<file path="config.mk">
export PLATFORM = ihp-sg13g2
export DESIGN_NAME = multicycle_ctrl
export DESIGN_NICKNAME = d
export VERILOG_FILES = /design/src/rtl/mc_pkg.sv /design/src/rtl/mc_outdec.sv /design/src/rtl/multicycle_ctrl.sv
export SDC_FILE = /design/constraint.sdc
export NUM_CORES = 1
export LEC_CHECK = 0
export BUFFER_PORTS_ARGS = -buffer_cell sg13g2_buf_4
export CORE_AREA = 22 22 85 88
export DETAILED_ROUTE_END_ITERATION = 8
export DIE_AREA = 0 0 107 110
export SLEW_MARGIN = 20
export SYNTH_ARGS = -nofsm -noshare
export SYNTH_HDL_FRONTEND = slang
export SYNTH_SLANG_ARGS = --single-unit
export TNS_END_PERCENT = 20
</file>
<file path="constraint.sdc">
create_clock -name clk -period 1.08 [get_ports clk]
set_input_delay 0 -clock clk [delete_from_list [all_inputs] [get_ports clk]]
set_output_delay 0 -clock clk [all_outputs]
set_load 0.01 [all_outputs]
</file>
<file path="src/rtl/mc_pkg.sv">
// Shared opcodes, ALU op codes, state encoding and the control bundle
// used by the multicycle controller and its output decoder.
package mc_pkg;

  localparam logic [2:0] OP_RTYPE = 3'b000;
  localparam logic [2:0] OP_LW    = 3'b001;
  localparam logic [2:0] OP_SW    = 3'b010;
  localparam logic [2:0] OP_BEQ   = 3'b011;
  localparam logic [2:0] OP_ADDI  = 3'b100;
  localparam logic [2:0] OP_J     = 3'b101;

  localparam logic [1:0] ALUOP_ADD   = 2'b00;
  localparam logic [1:0] ALUOP_SUB   = 2'b01;
  localparam logic [1:0] ALUOP_FUNCT = 2'b10;

  localparam logic [1:0] PCSRC_ALU  = 2'b00;
  localparam logic [1:0] PCSRC_OUT  = 2'b01;
  localparam logic [1:0] PCSRC_JUMP = 2'b10;

  localparam logic [1:0] SRCB_REG = 2'b00;
  localparam logic [1:0] SRCB_ONE = 2'b01;
  localparam logic [1:0] SRCB_IMM = 2'b10;
  localparam logic [1:0] SRCB_BRO = 2'b11;

  typedef enum logic [3:0] {
    FETCH,
    DECODE,
    MEMADR,
    MEMRD,
    MEMWB,
    MEMWR,
    EXECUTE,
    ALUWB,
    BEQ,
    ADDIEX,
    ADDIWB,
    JUMP
  } statetype_t;

  typedef struct packed {
    logic       mem_req;
    logic       iord;
    logic       irwrite;
    logic       pcwrite;
    logic       branch;
    logic [1:0] pcsrc;
    logic       alusrca;
    logic [1:0] alusrcb;
    logic [1:0] aluop;
    logic       regdst;
    logic       memtoreg;
    logic       regwrite;
    logic       memwrite;
    logic       instr_done;
    logic       illegal;
  } ctrl_t;

  function automatic logic op_illegal(input logic [2:0] op);
    return op[2] & op[1];
  endfunction

endpackage

</file>
<file path="src/rtl/mc_outdec.sv">
// Combinational state-to-control decoder for the multicycle controller.
// hold squashes every enable while leaving the mux selects intact.
module mc_outdec
  import mc_pkg::*;
(
  input  statetype_t state,
  input  logic [2:0] op,
  input  logic       mem_ready,
  input  logic       hold,
  output ctrl_t      ctrl
);

  ctrl_t c;

  always_comb begin
    c = '0;
    unique case (state)
      FETCH: begin
        c.mem_req = 1'b1;
        c.alusrcb = SRCB_ONE;
        c.aluop   = ALUOP_ADD;
        c.pcsrc   = PCSRC_ALU;
        c.irwrite = mem_ready;
        c.pcwrite = mem_ready;
      end
      DECODE: begin
        c.alusrcb    = SRCB_BRO;
        c.aluop      = ALUOP_ADD;
        c.illegal    = op_illegal(op);
        c.instr_done = op_illegal(op);
      end
      MEMADR: begin
        c.alusrca = 1'b1;
        c.alusrcb = SRCB_IMM;
        c.aluop   = ALUOP_ADD;
      end
      MEMRD: begin
        c.mem_req = 1'b1;
        c.iord    = 1'b1;
      end
      MEMWB: begin
        c.memtoreg   = 1'b1;
        c.regwrite   = 1'b1;
        c.instr_done = 1'b1;
      end
      MEMWR: begin
        c.mem_req    = 1'b1;
        c.iord       = 1'b1;
        c.memwrite   = mem_ready;
        c.instr_done = mem_ready;
      end
      EXECUTE: begin
        c.alusrca = 1'b1;
        c.alusrcb = SRCB_REG;
        c.aluop   = ALUOP_FUNCT;
      end
      ALUWB: begin
        c.regdst     = 1'b1;
        c.regwrite   = 1'b1;
        c.instr_done = 1'b1;
      end
      BEQ: begin
        c.alusrca    = 1'b1;
        c.alusrcb    = SRCB_REG;
        c.aluop      = ALUOP_SUB;
        c.pcsrc      = PCSRC_OUT;
        c.branch     = 1'b1;
        c.instr_done = 1'b1;
      end
      ADDIEX: begin
        c.alusrca = 1'b1;
        c.alusrcb = SRCB_IMM;
        c.aluop   = ALUOP_ADD;
      end
      ADDIWB: begin
        c.regwrite   = 1'b1;
        c.instr_done = 1'b1;
      end
      JUMP: begin
        c.pcsrc      = PCSRC_JUMP;
        c.pcwrite    = 1'b1;
        c.instr_done = 1'b1;
      end
      default: c = '0;
    endcase
  end

  always_comb begin
    ctrl = c;
    if (hold) begin
      ctrl.mem_req    = 1'b0;
      ctrl.irwrite    = 1'b0;
      ctrl.pcwrite    = 1'b0;
      ctrl.regwrite   = 1'b0;
      ctrl.memwrite   = 1'b0;
      ctrl.branch     = 1'b0;
      ctrl.instr_done = 1'b0;
      ctrl.illegal    = 1'b0;
    end
  end

endmodule

</file>
<file path="src/rtl/multicycle_ctrl.sv">
// Multicycle control FSM: state register and next-state logic; the
// per-state datapath controls come from mc_outdec.
module multicycle_ctrl
  import mc_pkg::*;
(
  input  logic       clk,
  input  logic       reset,
  input  logic [2:0] op,
  input  logic       mem_ready,
  output logic       mem_req,
  output logic       iord,
  output logic       irwrite,
  output logic       pcwrite,
  output logic       branch,
  output logic [1:0] pcsrc,
  output logic       alusrca,
  output logic [1:0] alusrcb,
  output logic [1:0] aluop,
  output logic       regdst,
  output logic       memtoreg,
  output logic       regwrite,
  output logic       memwrite,
  output logic       instr_done,
  output logic       illegal
);

  statetype_t state_q, state_d, dec_state;
  ctrl_t      ctrl;

  always_ff @(posedge clk) begin
    if (reset) state_q <= FETCH;
    else       state_q <= state_d;
  end

  always_comb begin
    state_d = state_q;
    unique case (state_q)
      FETCH:   if (mem_ready) state_d = DECODE;
      DECODE: begin
        unique case (op)
          OP_RTYPE:     state_d = EXECUTE;
          OP_LW, OP_SW: state_d = MEMADR;
          OP_BEQ:       state_d = BEQ;
          OP_ADDI:      state_d = ADDIEX;
          OP_J:         state_d = JUMP;
          default:      state_d = FETCH;
        endcase
      end
      MEMADR:  state_d = (op == OP_SW) ? MEMWR : MEMRD;
      MEMRD:   if (mem_ready) state_d = MEMWB;
      MEMWR:   if (mem_ready) state_d = FETCH;
      EXECUTE: state_d = ALUWB;
      ADDIEX:  state_d = ADDIWB;
      default: state_d = FETCH;
    endcase
  end

  // During reset the selects show FETCH values whatever the register holds
  assign dec_state = reset ? FETCH : state_q;

  mc_outdec u_outdec (
    .state     (dec_state),
    .op        (op),
    .mem_ready (mem_ready),
    .hold      (reset),
    .ctrl      (ctrl)
  );

  always_comb begin
    mem_req    = ctrl.mem_req;
    iord       = ctrl.iord;
    irwrite    = ctrl.irwrite;
    pcwrite    = ctrl.pcwrite;
    branch     = ctrl.branch;
    pcsrc      = ctrl.pcsrc;
    alusrca    = ctrl.alusrca;
    alusrcb    = ctrl.alusrcb;
    aluop      = ctrl.aluop;
    regdst     = ctrl.regdst;
    memtoreg   = ctrl.memtoreg;
    regwrite   = ctrl.regwrite;
    memwrite   = ctrl.memwrite;
    instr_done = ctrl.instr_done;
    illegal    = ctrl.illegal;
  end

endmodule

</file>
==> results of run 1 <==
[where the power goes]
| part | total [W] | switching, W | internal [W] |
|---|---|---|---|
| clock network | 0.0000925 | 0.0000382 | 0.0000542 |
| logic | 0.000778 | 0.000387 | 0.000391 |
| registers | 0.000345 | 0.0000610 | 0.000284 |
[final cells by class]
class                      count  share of cell area (%)
sequential                     4                    14.2
timing repair buffer          39                    32.0
multi-input combinational     61                    47.9
clock buffer                   3                    1.92
tie                            4                    2.05
inverter                       5                    1.92
[through the flow]
step / area [um^2] / utilization [%] / setup slack (ns) / power (W) / hold WS, ns
2_1_floorplan: 1010 / - / 0.152 / 0.000833 / 0.0270
3_3_place_gp: 1330 / 33.0 / 0.101 / 0.00106 / 0.208
3_5_place_dp: 1330 / 33.0 / 0.0922 / 0.00106 / 0.212
4_1_cts: 1390 / 34.4 / 0.00977 / 0.00119 / 0.0626
5_1_grt: 1420 / 35.1 / -0.0107 / 0.00131 / 0.0753
6_report: 1420 / 35.1 / 0.0580 / 0.00122 / 0.0690
[cell usage in the layout (no fill, tap or decap), types with 4 or more instances in the layout]
master | netlist | routed
a221oi_1 | 4 | 4
inv_1 | 5 | 5
nand2_1 | 6 | 6
nor2_1 | 4 | 4
nor2b_1 | 5 | 5
buf_2 | 2 | 5
buf_4 | 0 | 23
nor3_1 | 7 | 7
tiehi | 1 | 4
nor4_1 | 6 | 5
buf_1 | 3 | 14
[worst reg2reg max path: stages, from the launching register on]
cell and delay, ns:
dfrbpq_2 0.21, nor2b_2 0.12, buf_1 0.09, or4_1 0.18, a21o_1 0.13, a221oi_1 0.14
[worst max path at each step]
stage                       startpoint                 endpoint  slack [ns]  depth (start not counted)
6_report       state_q[1]$_SDFFE_PP0P_               instr_done        0.06                          5
4_1_cts        state_q[0]$_SDFFE_PP0P_               instr_done        0.01                          5
2_1_floorplan  state_q[1]$_SDFFE_PP0P_  state_q[2]$_SDFFE_PP0P_        0.15                          5
3_3_place_gp   state_q[1]$_SDFFE_PP0P_  state_q[2]$_SDFFE_PP0P_        0.10                          4
5_1_grt        state_q[1]$_SDFFE_PP0P_               instr_done       -0.01                          5
3_5_place_dp   state_q[0]$_SDFFE_PP0P_  state_q[2]$_SDFFE_PP0P_        0.09                          4
[per-layer routing]
metal   up-vias  share of wire, %
Metal5        -                 0
Metal4        0              0.59
Metal3        8                45
Metal2      312                54
Metal1      357                 -
[cells by family after synthesis]
kind of cell | Yosys count | share of synthesized area (%)
other | 1 | 0.737
xor gates and xnor gates | 2 | 2.95
muxes | 3 | 5.53
AOI/OAI and AO/OA | 14 | 16.8
and+or+nand+nor | 42 | 42.5
DFF | 4 | 19.9
buffers and inverters | 12 | 11.6
[timing repair]
item	4_1_cts	5_1_grt
setup buffers	4	1
hold buffers	0	0
pin swaps	0	2
endpoints found under the setup margin	1	9
resized for setup	0	6
==> run metrics, run 1 <==
Fin. Hold Viols 0; Setup Crit Path Kind register to primary output; die area 11800 um^2; clock skew 0.00158 ns; filler cell count 273; nets@finish 124; dominant synthesized flop cell dfrbpq_1; R2R depth 5; wire length on Metal4 16 um; Well Taps 0; Least-Margin Pin Slew 0.176 ns; Antenna diodes 0; max incr delay on CP 0.22 ns; drt drc 0; MaxCap Viol Count 0; Biggest register state_q; Reg clk slew, reported paths 0.03 ns; dominant cells by area after synthesis dfrbpq_1 (20%), nor4_1 (6.6%), nor3_1 (6.4%); Unique masters post-synth 28; vias in the first global route 671; # IOs 24; worst-skew pair later-pin latency 0.14 ns; vias per inst 5.84; crit path buf inv count 1; Post-Syn Area 985 um^2; GP Congestion 0.503; sink of the worst hold path state_q[3]$_SDFFE_PP0P_; Rows 17; Yosys top cell area share 19.9%; placed wire-length estimate 2.18 mm; global-route wire length before repair 4.18 mm; Core Area 4040 um^2; cell accounting for the most synthesized area dfrbpq_1; Post-Synthesis Cells 78; Worst Hold Launch op[0]; die height 110 um; Startpoint Class register; initial DRC count 30; max-fanout violation count 0; Tcrit/Tclk final 94.6%; Power Dens Cells 858 nW/um^2; total gr overflow 0; Metal2 track demand over resource 7.92%; vias 677; post-route ant nets 0; Yosys warning count 1; CP top delay family simple AND/OR/NAND/NOR gates; antenna violations before repair 0; area of the multi-input gates 679 um^2; Slew headroom 93.0%; initial core utilization 24.4%; Metal3 wire len 1.22 mm; max reg flops 4; Worst EP required 1.08 ns; cell with the most instances after synthesis nor3_1; Final min period 1.02 ns; placed insts 108; GRT busiest layer Metal2; Metal3 GRT Util 5.32%; CP max FO 7; Area Overhead vs Synth 43.8%; First-pass DRT Iterations 4; final setup violating endpoints 0; reg2reg start state_q[1]$_SDFFE_PP0P_; average routed wire per standard cell 23.2 um; register area 201 um^2; Final Routed Wirelength 2.69 mm; final slew viol count 0; CP cell instances nor2b_2 > or4_1 > a21oi_2 > or4_1 > buf_4; Critical Path AT 1.02 ns; hold crit path type primary input to register; status finished, final reports clean; reg-to-reg setup timing slack 0.06 ns; largest registers state_q: 4 flops; Max clock buf depth 2; clk root buf buf_2; Die Width 107 um; maximum VDD drop 0.0159 V; CTS buffer count 3; Worst Setup End Kind primary output; GR Util Metal4 0%; Worst R2R End state_q[1]$_SDFFE_PP0P_; Seq/Total Area, Yosys 19.9%; CTS H-tree depth 1; non-filler cells, final 116; top cells by count, synth nor3_1 (7), nand2_1 (6), nor4_1 (6); share of cells above drive strength 1 31.0%; Total GRT Usage 3.24%; crit path max-delay cell type dfrbpq_2; buffers added on ports 23; Pleak 172 nW; RSZ-0062 raised after global routing true; #FFs+latches synth 4; clk sinks 4; Peak Freq 978 MHz; CTS tree built; Metal2 Routed Length 1.46 mm; Sum Neg Setup Slack 0 ns; Worst path most repeated cell or4_1; Hold Path Stages 3; pin count of the biggest net entering global routing 9; syn_area_per_cell 12.6 um^2
Note: power is estimated with default switching activity, not from simulation.
==> run 2, diff against run 1 <==
--- a/config.mk
+++ b/config.mk
@@ -9,6 +9,7 @@
 export CORE_AREA = 22 22 85 88
 export DETAILED_ROUTE_END_ITERATION = 8
 export DIE_AREA = 0 0 107 110
+export REMOVE_ABC_BUFFERS = 1
 export SLEW_MARGIN = 20
 export SYNTH_ARGS = -nofsm -noshare
 export SYNTH_HDL_FRONTEND = slang
==> run metrics, run 2 (synthesis gave the netlist of run 1 again) <==
non-filler cells, final 113 (-2.6%); Total GRT Usage 3.14% (-0.099 points); Fin Hold WS 0.0750 ns (+0.00599 ns); status finished, final reports clean; vias per inst 5.97 (+2.4%); CP max FO 7 (unchanged); most common cell after layout, fill and taps aside buf_4; vias in the first global route 704 (+4.9%); final setup violating endpoints 0 (unchanged); Tcrit/Tclk final 95.0% (+0.40 points); Power Dens Cells 858 nW/um^2 (about the same); Final Routed Wirelength 2.65 mm (-1.6%); Hold-fix buffers, CTS 0 (unchanged); First-pass DRT Iterations 4 (unchanged); R2R depth 5 (unchanged); Slew headroom 92.8% (-0.22 points); Cell Int Power 0.000721 W (-1.2%); CTS tree built; die area 11800 um^2 (unchanged); initial core utilization 24.4% (unchanged); Rows 17 (unchanged); nets@finish 121 (-2.4%); Die Width 107 um (unchanged); clock skew 0.00426 ns (+0.00267 ns); Worst EP required 1.08 ns (about the same); reg-to-reg setup timing slack 0.05 ns (about the same); # IOs 24 (unchanged); die height 110 um (unchanged); largest registers state_q: 4 flops; hold crit path type primary input to register; register share of total power 28.5% (about the same); placed wire-length estimate 2.20 mm (+0.96%); Worst Setup End Kind register; Startpoint Class register; Peak Freq 974 MHz (-0.42%); GP Congestion 0.511 (+1.5%); Worst R2R End state_q[1]$_SDFFE_PP0P_; share of cells above drive strength 1 33.6% (+2.6 points); Pleak 170 nW (-1.3%); Critical Path AT 1.02 ns (about the same); Reg clk slew, reported paths 0.03 ns (about the same); Least-Margin Pin Slew 0.182 ns (+0.00542 ns); Max clock buf depth 2 (unchanged); Well Taps 0 (unchanged); average routed wire per standard cell 23.5 um (+0.98%); worst-skew pair later-pin latency 0.14 ns (about the same); pin count of the biggest net entering global routing 9 (unchanged); max-fanout violation count 0 (unchanged); total gr overflow 0 (unchanged); Setup WS post-layout 0.0536 ns (-0.00432 ns); global-route wire length before repair 4.06 mm (-2.9%); post-route ant nets 0 (unchanged); commonest cells after routing, fill and taps aside buf_4 (23), buf_1 (10), nor3_1 (7), nand2_1 (6), buf_2 (6); Core Area 4040 um^2 (unchanged); initial DRC count 47 (+57%); MaxCap Viol Count 0 (unchanged); clock power share 7.8% (+0.2 points); CTS buffer count 3 (unchanged); clk sinks 4 (unchanged); sw power 0.000479 W (-1.5%); maximum VDD drop 0.0120 V (-25%); drt drc 0 (unchanged); switching share of power 39.9% (-0.059 points); Fin. Hold Viols 0 (unchanged); vias 675 (-0.30%); buffers added on ports 23 (unchanged); Core Util, Final 34.6% (-0.45 points); Comb pwr share 63.6% (-0.4 points); Biggest register state_q; Final min period 1.03 ns (+0.00432 ns); CTS H-tree depth 1 (unchanged); max reg flops 4 (unchanged); final slew viol count 0 (unchanged); pre-CTS setup slack 0.0956 ns (+0.00341 ns); antenna violations before repair 0 (unchanged); RSZ-0062 raised after global routing true; Area Overhead vs Synth 42.0%; clk root buf buf_2; Antenna diodes 0 (unchanged); placed insts 107 (-0.93%); crit path launch state_q[1]$_SDFFE_PP0P_; Critical Path Sink state_q[1]$_SDFFE_PP0P_; reg2reg start state_q[1]$_SDFFE_PP0P_; Setup Crit Path Kind register to register; Worst Hold Launch op[0]
==> run 2: changes by cell type in the layout (fill, tap and decap cells not counted) <==
cell	before	now
inv_2	0	1
buf_2	5	6
buf_1	14	10
inv_1	5	4
==> run 2: cell type report <==
type | instances | area, um^2
Multi-Input combinational cell | 61 | 679
Inverter | 5 | 29.0
Fill cell | 286 | 2640
Timing Repair Buffer | 36 | 434
Clock buffer | 3 | 27.2
Sequential cell | 4 | 201
Tie cell | 4 | 29.0
==> run 2: metal layers <==
metal / share of wire (%) / GRT usage (%) / up-vias / wire [um]
Metal5: 0 / 0 / - / 0
Metal2: 48 / 7.31 / 317 / 1280
Metal1: - / - / 354 / -
Metal4: 0.79 / 0 / 0 / 21
Metal3: 51 / 5.45 / 4 / 1350
==> run 2: worst min-delay path by stage <==
stage                               to  slack (ns)  depth (start not counted)
6_report       state_q[3]$_SDFFE_PP0P_        0.08                          3
4_1_cts        state_q[3]$_SDFFE_PP0P_        0.07                          3
3_3_place_gp                  regwrite        0.21                          3
5_1_grt        state_q[3]$_SDFFE_PP0P_        0.07                          3
3_5_place_dp                  regwrite        0.21                          3
2_1_floorplan                 regwrite        0.03                          1
==> run 2: timing repair <==
item | in CTS | in global routing
setup buffers | 1 | 2
endpoints found under the setup margin | 4 | 9
gates resized for setup | 2 | 4
==> run 2: through the flow <==
step	TNS [ns]	total power, W	area, um^2
finish	0	0.00120	1400
global route	-0.0348	0.00128	1400
CTS	0	0.00117	1380
detailed placement	0	0.00106	1330
global placement	0	0.00105	1330
floorplan	0	0.000746	920
==> run 2: worst max-delay path, stage by stage (launching register included) <==
cell	delay, ns
dfrbpq_2	0.21
nor2b_2	0.11
buf_2	0.10
or4_1	0.19
a21o_1	0.14
a221oi_1	0.13
==> run 2: power by group through the flow <==
stage / Clock (W) / Combinational, W / Sequential (W)
finish: 0.0000940 / 0.000764 / 0.000342
global route: 0.000103 / 0.000831 / 0.000351
CTS: 0.0000942 / 0.000740 / 0.000338
detailed placement: 0 / 0.000722 / 0.000336
global placement: 0 / 0.000719 / 0.000334
floorplan: 0 / 0.000397 / 0.000350
